## config.mk

```make
export PLATFORM = asap7
export DESIGN_NAME = pc_sequencer
export DESIGN_NICKNAME = d
export VERILOG_FILES = /design/src/rtl/pc_sequencer.sv
export SDC_FILE = /design/constraint.sdc
export NUM_CORES = 1
export LEC_CHECK = 0
export BUFFER_PORTS_ARGS = -buffer_cell BUFx4_ASAP7_75t_R
export CAP_MARGIN = 20
export CORE_MARGIN = 1
export CORE_UTILIZATION = 35
export CORNER = TC
export DETAILED_ROUTE_END_ITERATION = 6
export RECOVER_POWER = 100
export SYNTH_ARGS = -nofsm -noshare
export SYNTH_HDL_FRONTEND = slang
export SYNTH_SLANG_ARGS = --single-unit
export TNS_END_PERCENT = 100
```

## constraint.sdc

```tcl
# times in ps, capacitances in fF
create_clock -name clk -period 514 [get_ports clk]
set_input_delay 77.1 -clock clk [delete_from_list [all_inputs] [get_ports clk]]
set_output_delay 77.1 -clock clk [all_outputs]
set_load 10 [all_outputs]
```

## src/rtl/pc_sequencer.sv

```systemverilog
// Program-counter sequencer with increment, jump/branch and call/return support.
// The LIFO return stack is compiled in only when PC_SEQUENCER_CALL_STACK_EN is defined.
module pc_sequencer #(
    parameter int               WIDTH       = 8,
    parameter logic [WIDTH-1:0] RESET_VEC   = '0,
    parameter int               STACK_DEPTH = 4
) (
    input  logic             clk,
    input  logic             rst,
    input  logic             stall,
    input  logic             load_en,
    input  logic [WIDTH-1:0] load_addr,
    input  logic             call_en,
    input  logic             ret_en,
    output logic [WIDTH-1:0] pc_out,
    output logic [WIDTH-1:0] pc_next,
    output logic             wrap,
    output logic             stack_full,
    output logic             stack_empty,
    output logic             stack_err
);

    logic [WIDTH-1:0] pc_reg;
    logic [WIDTH-1:0] pc_sel;
    logic [WIDTH-1:0] pc_inc;
    logic             wrap_reg;
    logic             wrap_next;

    assign pc_inc = pc_reg + WIDTH'(1);

`ifdef PC_SEQUENCER_CALL_STACK_EN
    localparam int IW = (STACK_DEPTH > 1) ? $clog2(STACK_DEPTH) : 1;
    localparam int CW = $clog2(STACK_DEPTH + 1);

    logic [WIDTH-1:0] stack_mem [STACK_DEPTH];
    logic [CW-1:0]    count_reg;
    logic [CW-1:0]    count_next;
    logic [IW-1:0]    top_idx;
    logic [IW-1:0]    wr_idx;
    logic             push;
    logic             pop;
    logic             full;
    logic             empty;
    logic             err_reg;
    logic             err_next;

    assign full    = (count_reg == CW'(STACK_DEPTH));
    assign empty   = (count_reg == '0);
    assign top_idx = IW'(count_reg - CW'(1));
    assign wr_idx  = IW'(count_reg);

    // Priority chain: stall > ret > call > load > increment.
    // A failed pop still advances the PC but never counts as a wrap.
    always_comb begin
        pc_sel    = pc_inc;
        wrap_next = (pc_reg == '1);
        push      = 1'b0;
        pop       = 1'b0;
        err_next  = 1'b0;
        if (stall) begin
            pc_sel    = pc_reg;
            wrap_next = 1'b0;
        end else if (ret_en) begin
            wrap_next = 1'b0;
            if (!empty) begin
                pc_sel = stack_mem[top_idx];
                pop    = 1'b1;
            end else begin
                err_next = 1'b1;
            end
        end else if (call_en) begin
            pc_sel    = load_addr;
            wrap_next = 1'b0;
            if (full) begin
                err_next = 1'b1;
            end else begin
                push = 1'b1;
            end
        end else if (load_en) begin
            pc_sel    = load_addr;
            wrap_next = 1'b0;
        end
    end

    always_comb begin
        count_next = count_reg;
        if (push) begin
            count_next = count_reg + CW'(1);
        end else if (pop) begin
            count_next = count_reg - CW'(1);
        end
    end

    always_ff @(posedge clk) begin
        if (rst) begin
            count_reg <= '0;
            err_reg   <= 1'b0;
        end else begin
            count_reg <= count_next;
            err_reg   <= err_next;
        end
    end

    // Entry storage is never reset; occupancy alone decides which entries are valid.
    always_ff @(posedge clk) begin
        if (push && !rst) begin
            stack_mem[wr_idx] <= pc_inc;
        end
    end

    assign stack_full  = full;
    assign stack_empty = empty;
    assign stack_err   = err_reg;
`else
    logic unused_stack_inputs;
    assign unused_stack_inputs = call_en ^ ret_en;

    always_comb begin
        pc_sel    = pc_inc;
        wrap_next = (pc_reg == '1);
        if (stall) begin
            pc_sel    = pc_reg;
            wrap_next = 1'b0;
        end else if (load_en) begin
            pc_sel    = load_addr;
            wrap_next = 1'b0;
        end
    end

    assign stack_full  = 1'b0;
    assign stack_empty = 1'b1;
    assign stack_err   = 1'b0;
`endif

    always_ff @(posedge clk) begin
        if (rst) begin
            pc_reg   <= RESET_VEC;
            wrap_reg <= 1'b0;
        end else begin
            pc_reg   <= pc_sel;
            wrap_reg <= wrap_next;
        end
    end

    assign pc_out  = pc_reg;
    assign pc_next = rst ? RESET_VEC : pc_sel;
    assign wrap    = wrap_reg;

endmodule

```

==> run summary, run 1 <==
Status: completed
Final WL: 184 µm
Syn. warnings: 1
Total Neg Setup Slack: 0 ps
IO buf count: 28
Top cell type's share of synthesized area: 30.2%
Setup crit end: pc_next[6]
GRT Total Usage: 4.98%
Worst VDD drop: 2130 µV
Synth Instances: 78
TritonRoute pass-1 iters: 2
Post-CTS Setup Bufs: 0
I/O pin total: 34
Share of post-route cells with drive strength above 1: 39.8%
Crit path launch type: flop
TritonCTS Buffers: 3
Via/cell ratio: 5.46
Max-cap viol count: 0
Fin crit period: 382 ps
Avg Inst Size Synth: 0.112 µm²
Crit path max fanout: 7
Place WS: 176 ps
Part of the cycle the worst path needs: 74.4%
Asr flop ratio synth: 0%
Final GP Congestion: 0.486
Final ANT Viol Nets: 0
Initial Util: 36.4%
CTS Hold Buffers Added: 0
Synth unique cells: 23
CTS tree: built
Worst-margin pin slew: 70.2 ps
Placed insts: 135
Core outline area: 23.9 µm²
Max reg flops: 8
Clock Sink Count: 9
DP Area: 12.1 µm²
Synth area leader: DFFHQNx1
Remaining DRCs: 0
Worst reg2reg startpoint: pc_out[0]
Relative slew slack: 78.1%
Synthesized area: 8.70 µm²
Critical Path RT: 437 ps
Site Rows: 18
P_leak: 10.1 nW
Final setup violation count: 0
Nets: 118
Top-count cell post-synth: INVx1
Crit. End Element: output pin
Via count: 759
Clock skew: 2.37 ps
RSZ-0062 raised after global routing: false
Clock slew at reported path FFs: 18 ps
Diode count: 0
Area of the die: 48.8 µm²
Cells resized by post-CTS repair: 0
Most instantiated cells after synthesis: 14 x INVx1, 9 x DFFHQNx1, 7 x BUFx2, 6 x OR3x1, 5 x OA21x2
Slew Viols, Final: 0
Final Instance Count excl. Fillers: 139
Hold Vio Cnt, Final: 0
Htree depth: 1
Critical path type: flop to output pin
Die Y: 6.99 µm
Maximum operating frequency: 2620 MHz
Reg2Reg Setup Slack: 276 ps
Register area share after synthesis: 30.2%
Ys flop type: DFFHQNx1
HPWL after detailed placement: 147 µm
Max clock buf depth: 2
Top post-synthesis cells by area: DFFHQNx1 30%, INVx1 7.0%, AOI22x1 6.7%
Largest net degree at the start of global routing: 19
Hold/Removal Path Class: input port to flop
Syn-to-layout area delta: 35.9%
Initial drt markers: 29
Die Width: 6.99 µm
Worst-Skew Late Latency: 39 ps
Avg WL per Cell: 1.32 µm
Global route overflow: 0
FF-to-FF path depth: 4
Reg2reg end: pc_out[6]
Number of global-route vias before repair: 789
Setup ws final: 132 ps
Power Total: 0.0000621 W
Fin area: 11.8 µm²
#FFs+latches synth: 9
CP startpoint: pc_out[0]
First-pass GRT wire length: 312 µm
PD cells: 5250 mW/mm²
WP data arrival: 305 ps
Root Buffer: BUFx2
-- stage by stage --
step                      hold WS, ps  utilization [%]
after floorplan                  67.5                -
after global placement           71.9             50.5
after detailed placement         70.3             50.5
after CTS                        61.3             51.7
after global routing             60.6             49.5
final                            61.6             49.5
-- critical path, cell delays in order, from the launching register on --
cell      delay, ps
DFFHQNx1         72
OR5x1            71
OR4x1            44
AO21x1           23
AOI21x1          14
BUFx2            40
-- worst min-delay path by stage --
| stage | from | to | slack [ps] | cells past startpoint |
|---|---|---|---|---|
| finish | rst | pc_out[6] | 62 | 2 |
| global route | rst | pc_out[6] | 61 | 2 |
| CTS | rst | pc_out[1] | 61 | 2 |
| detailed placement | pc_out[7] | wrap | 70 | 2 |
| global placement | pc_out[7] | wrap | 72 | 2 |
| floorplan | pc_out[7] | wrap | 68 | 2 |
-- where the power goes --
group	leakage [nW]	switching (W)	internal, W
Combinational	7.77	0.0000164	0.00000696
Sequential	2.01	0.00000134	0.0000224
Clock	0.273	0.00000716	0.00000786
-- routing by layer --
metal	global-route usage (%)	up-vias	wire [µm]
M1	-	313	-
M6	0	0	0
M5	2.33	0	14
M3	8.86	44	83
M7	0	-	0
M2	9.60	380	72
M4	3.96	22	14
-- cells by family (layout without fill, tap and decap cells) --
group | after synthesis | count (layout) | synth area share (%)
simple gates | 22 | 22 | 24.0
flops | 9 | 9 | 30.2
other cells | 2 | 3 | 1.01
buf+inv | 22 | 46 | 13.9
compound gates | 23 | 23 | 31.0
-- layout make-up --
| type | count | area (µm²) |
|---|---|---|
| timing repair buffer | 28 | 2.33 |
| inverter | 14 | 0.612 |
| sequential | 9 | 2.62 |
| multi-input combinational | 45 | 4.78 |
| fill | 139 | 12.1 |
| tie | 3 | 0.131 |
| tap | 36 | 1.05 |
| clock buffer | 4 | 0.292 |
-- cells in the final DEF, fill, tap and decap left out --
master,instances
AND2x2,2
AND3x1,1
AND4x1,1
AO21x1,4
AO221x1,1
AO22x1,2
AOI21x1,4
AOI22x1,4
BUFx2,22
BUFx4,10
DFFHQNx1,9
INVx1,14
NAND2x1,2
NOR2x1,2
OA21x2,5
OAI21x1,2
OAI22x1,1
OR2x2,2
OR3x1,6
OR4x1,2
OR5x1,4
TIEHIx1,1
TIELOx1,2
No activity file was read; power rests on OpenSTA's default activity.
==> run 2: changes to the inputs <==
PLACE_DENSITY = 0.66   (was not set)
clock period = 340 ps   (was 514 ps; I/O delays follow)
==> run 2 against run 1 <==
Against the previous run:
- largest power group is now combinational cells
- clock-buffer cell count unchanged
- via count up 9.4%
- critical path depth unchanged
- clock skew up 0.80 ps
- critical endpoint unchanged
- setup slack worse by 130 ps
- cell area up 3.9%
==> run summary, run 2 (synthesis results as in run 1) <==
CP startpoint: pc_out[4]
Initial Util: 36.4%
Final GP Congestion: 0.489
Fin crit period: 334 ps
Clock Sink Count: 9
Root Buffer: BUFx2
Crit path max fanout: 7
RSZ-0062 raised after global routing: false
FF-to-FF path depth: 4
Crit. End Element: output pin
Min-Delay Endpoint: pc_out[1]
CTS tree: built
Largest net degree at the start of global routing: 19
Avg WL per Cell: 1.39 µm
GRT Total Usage: 4.98%
Hold path depth: 2
Slew Viols, Final: 0
Diode count: 0
Critical path type: flop to output pin
Worst-Skew Late Latency: 39 ps
Number of global-route vias before repair: 756
Worst VDD drop: 3260 µV
Worst reg2reg startpoint: pc_out[4]
HPWL after detailed placement: 157 µm
Hold Vio Cnt, Final: 0
Most frequent cells in the layout: 21 x BUFx2, 14 x INVx1, 10 x BUFx4
Global route overflow: 0
Critical Path RT: 289 ps
Hold/Removal Path Class: input port to flop
Initial drt markers: 29
M4 wire len: 22 µm
Final ANT Viol Nets: 0
Final setup violation count: 0
Max clock buf depth: 2
M2 WL: 78 µm
Part of the cycle the worst path needs: 98.2%
Area of the die: 48.8 µm²
I/O pin total: 34
Die Y: 6.99 µm
Syn-to-layout area delta: 41.2%
PD cells: 7780 mW/mm²
Max-cap viol count: 0
Via count: 830
Relative slew slack: 77.8%
Min-delay src: rst
Crit path launch type: flop
Commonest non-fill, non-tap cell in the layout: BUFx2
Reg2Reg Setup Slack: 114 ps
Clock slew at reported path FFs: 19 ps
Htree depth: 1
WP data arrival: 283 ps
Power Total: 0.0000957 W
Worst-margin pin slew: 71.1 ps
Total Neg Setup Slack: 0 ps
TritonCTS Buffers: 3
DP Area: 12.1 µm²
TritonRoute pass-1 iters: 2
Max reg flops: 8
Core outline area: 23.9 µm²
Via/cell ratio: 5.80
Final WL: 199 µm
IO buf count: 28
P_leak: 11.0 nW
Fin area: 12.3 µm²
Status: completed
M3 wire len: 86 µm
Filler cells: 151
Nets: 122
Share of post-route cells with drive strength above 1: 43.0%
CTS Hold Buffers Added: 0
Clock skew: 3.17 ps
Die Width: 6.99 µm
First-pass GRT wire length: 316 µm
Reg2reg end: pc_out[6]
Remaining DRCs: 0
Site Rows: 18
Maximum operating frequency: 2990 MHz
[run 2: worst max path at each step]
stage / endpoint / slack, ps / depth (start not counted)
after detailed placement: pc_next[7] / 33 / 5
after global placement: pc_next[6] / 35 / 5
after CTS: pc_next[6] / 0.02 / 5
after global routing: pc_next[6] / 0.3 / 5
final: pc_next[6] / 6 / 5
after floorplan: pc_next[6] / 43 / 5
[run 2: timing repair]
| item | CTS | global route |
|---|---|---|
| setup buffers | 1 | 2 |
| gates resized for setup | 1 | 3 |
| pin swaps | 1 | 1 |
| setup endpoints to repair | 3 | 2 |
[run 2: metal layers]
layer	vias up	part of all wire, %	GRT usage, %
M1	321	-	-
M3	56	43	8.48
M4	18	11	3.96
M5	0	6.0	2.07
M2	435	39	10.3
M6	0	0	0
M7	-	0	0
[run 2: report_power, final]
part	switching (W)	total (W)	internal, W
Sequential	0.00000132	0.0000351	0.0000338
Combinational	0.0000260	0.0000377	0.0000117
Clock	0.0000110	0.0000229	0.0000119
[run 2: through the flow]
step	hold WS [ps]	setup WS (ps)	util, %	cells
2_1_floorplan	67.5	43.1	-	79
3_3_place_gp	71.2	35.1	50.9	136
3_5_place_dp	69.2	32.7	50.9	136
4_1_cts	34.6	0.0165	52.5	141
5_1_grt	36.1	0.267	51.5	143
6_report	34.9	5.98	51.5	143
[run 2: cell type report]
cell class              instances  area [µm²]  share of cell area, %
multi-input cells              45        4.80                   39.0
repair buffers                 32        2.78                   22.7
flip-flops and latches          9        2.62                   21.4
well taps                      36        1.05                   8.54
inverters                      14       0.612                   4.98
clock buffers                   4       0.292                   2.37
tie cells                       3       0.131                   1.07
[run 2: worst max-delay path: stages (launching register included)]
cell and delay (ps):
DFFHQNx1 58, OR5x2 73, OR4x1 42, AO21x1 23, AOI21x1 16, BUFx4f 30
==> run 3: changes to the inputs <==
PLACE_DENSITY = 0.75   (was 0.66)
==> run 3 against run 2 <==
Against the previous run:
- routed wire length increased by 0.50%
- register-to-register slack improved by 6 ps
- sequential power is essentially flat
- core utilization up 0.61 points
- cell area increased by 1.2%
- critical path type unchanged
- largest cell class unchanged
==> run summary, run 3 (synthesis results as in run 1) <==
Hold/Removal Path Class: input port to flop
First-pass GRT wire length: 337 µm
Place WS: 38.0 ps
Worst VDD drop: 2570 µV
DP Area: 12.2 µm²
Share of post-route cells with drive strength above 1: 44.0%
Crit path launch type: flop
Remaining DRCs: 0
Via count: 805
Worst-Skew Late Latency: 39 ps
Critical Path RT: 289 ps
Setup ws final: 12.6 ps
Fin crit period: 327 ps
Most frequent cells in the layout: 22 x BUFx2, 14 x INVx1, 11 x BUFx4
TritonRoute pass-1 iters: 2
Slew Viols, Final: 0
CP max stage cell: OR5x2
HPWL after detailed placement: 157 µm
CP startpoint: pc_out[4]
Largest net degree at the start of global routing: 19
Critical path type: flop to output pin
Via/cell ratio: 5.55
Final GP Congestion: 0.491
Site Rows: 18
Htree depth: 1
I/O pin total: 34
Part of the cycle the worst path needs: 96.3%
Worst stage delay on the critical path: 67 ps
Clock slew at reported path FFs: 18 ps
Initial drt markers: 7
Fin area: 12.4 µm²
Max reg flops: 8
Clock Sink Count: 9
Commonest non-fill, non-tap cell in the layout: BUFx2
Final setup violation count: 0
Relative slew slack: 77.9%
CP cell instances: OR5x2, BUFx3, NAND2x1, AOI21x1, OA21x2, BUFx4
Crit. End Element: output pin
Diode count: 0
Die Width: 6.99 µm
IO buf count: 28
Status: completed
Root Buffer: BUFx2
Number of global-route vias before repair: 797
Max clock buf depth: 2
Syn-to-layout area delta: 42.9%
Nets: 124
Critical path buffer and inverter count: 2
Crit path max fanout: 6
Hold Vio Cnt, Final: 0
RSZ-0062 raised after global routing: false
Worst-margin pin slew: 70.8 ps
P_leak: 11.3 nW
PD cells: 7720 mW/mm²
Clock skew: 1.85 ps
Family with the most delay on the worst path: simple AND/OR/NAND/NOR gates
Global route overflow: 0
Worst reg2reg startpoint: pc_out[4]
Min-delay src: rst
CTS tree: built
Initial Util: 36.4%
Core outline area: 23.9 µm²
Die Y: 6.99 µm
Final ANT Viol Nets: 0
Max-cap viol count: 0
Avg WL per Cell: 1.38 µm
Maximum operating frequency: 3050 MHz
WP data arrival: 276 ps
Area of the die: 48.8 µm²
GRT Total Usage: 5.30%
Final WL: 200 µm
Total Neg Setup Slack: 0 ps
TritonCTS Buffers: 3
run 3: cell count changes in the layout (fill, tap and decap cells not counted), sizes merged:
cell,before,now
BUF,36,38
run 3: worst reg2reg max path: cells and delay by family, from the launching register on:
kind / cells / stage delay [ps]
buf+inv: 2 / 39
simple gates: 2 / 112
flops: 1 / 59
run 3: repair_timing:
action / in CTS / in global routing
gates resized for setup: 1 / 2
hold buffers: 0 / 0
endpoints found under the setup margin: 2 / 2
pin swaps: 1 / 1
setup buffers: 2 / 2
gates cloned: 0 / 0
run 3: worst paths after layout:
kind                                    to  slack, ps  cells past startpoint
worst max-delay path            pc_next[5]         13                      6
worst min-delay path             pc_out[1]         35                      2
worst max register to register        wrap        120                      4
worst min register to register        wrap         71                      2
run 3: layer usage:
layer	part of all wire (%)	up-vias	GRT usage [%]	wire length, µm
M1	-	325	-	-
M7	0	-	0	0
M3	45	52	9.57	90
M2	41	410	11.3	81
M6	0	0	0	0
M5	7.5	0	3.96	15
M4	6.5	18	1.43	13
run 3: layout make-up:
| cell class | instances | area, µm² |
|---|---|---|
| clock buffer | 4 | 0.292 |
| fill | 144 | 11.4 |
| inverter | 14 | 0.612 |
| multi-input combinational | 45 | 4.80 |
| sequential | 9 | 2.62 |
| tap | 36 | 1.05 |
| tie | 3 | 0.131 |
| timing repair buffer | 34 | 2.93 |
run 3: report_power, final:
part / switching [W] / total, W / internal (W) / leakage (nW)
Clock: 0.0000113 / 0.0000232 / 0.0000119 / 0.273
Combinational: 0.0000260 / 0.0000377 / 0.0000116 / 9.04
Sequential: 0.00000139 / 0.0000352 / 0.0000338 / 2.01
Total: 0.0000387 / 0.0000960 / 0.0000573 / 11.3
run 3: through the flow:
step / total power [W] / instances / utilization [%] / hold slack (ps)
6_report: 0.0000960 / 145 / 52.1 / 35.5
5_1_grt: 0.0000989 / 145 / 52.1 / 34.9
4_1_cts: 0.0000980 / 143 / 53.2 / 34.8
3_5_place_dp: 0.0000757 / 137 / 51.2 / 70.8
3_3_place_gp: 0.0000755 / 137 / 51.2 / 69.0
2_1_floorplan: 0.0000650 / 79 / - / 67.5
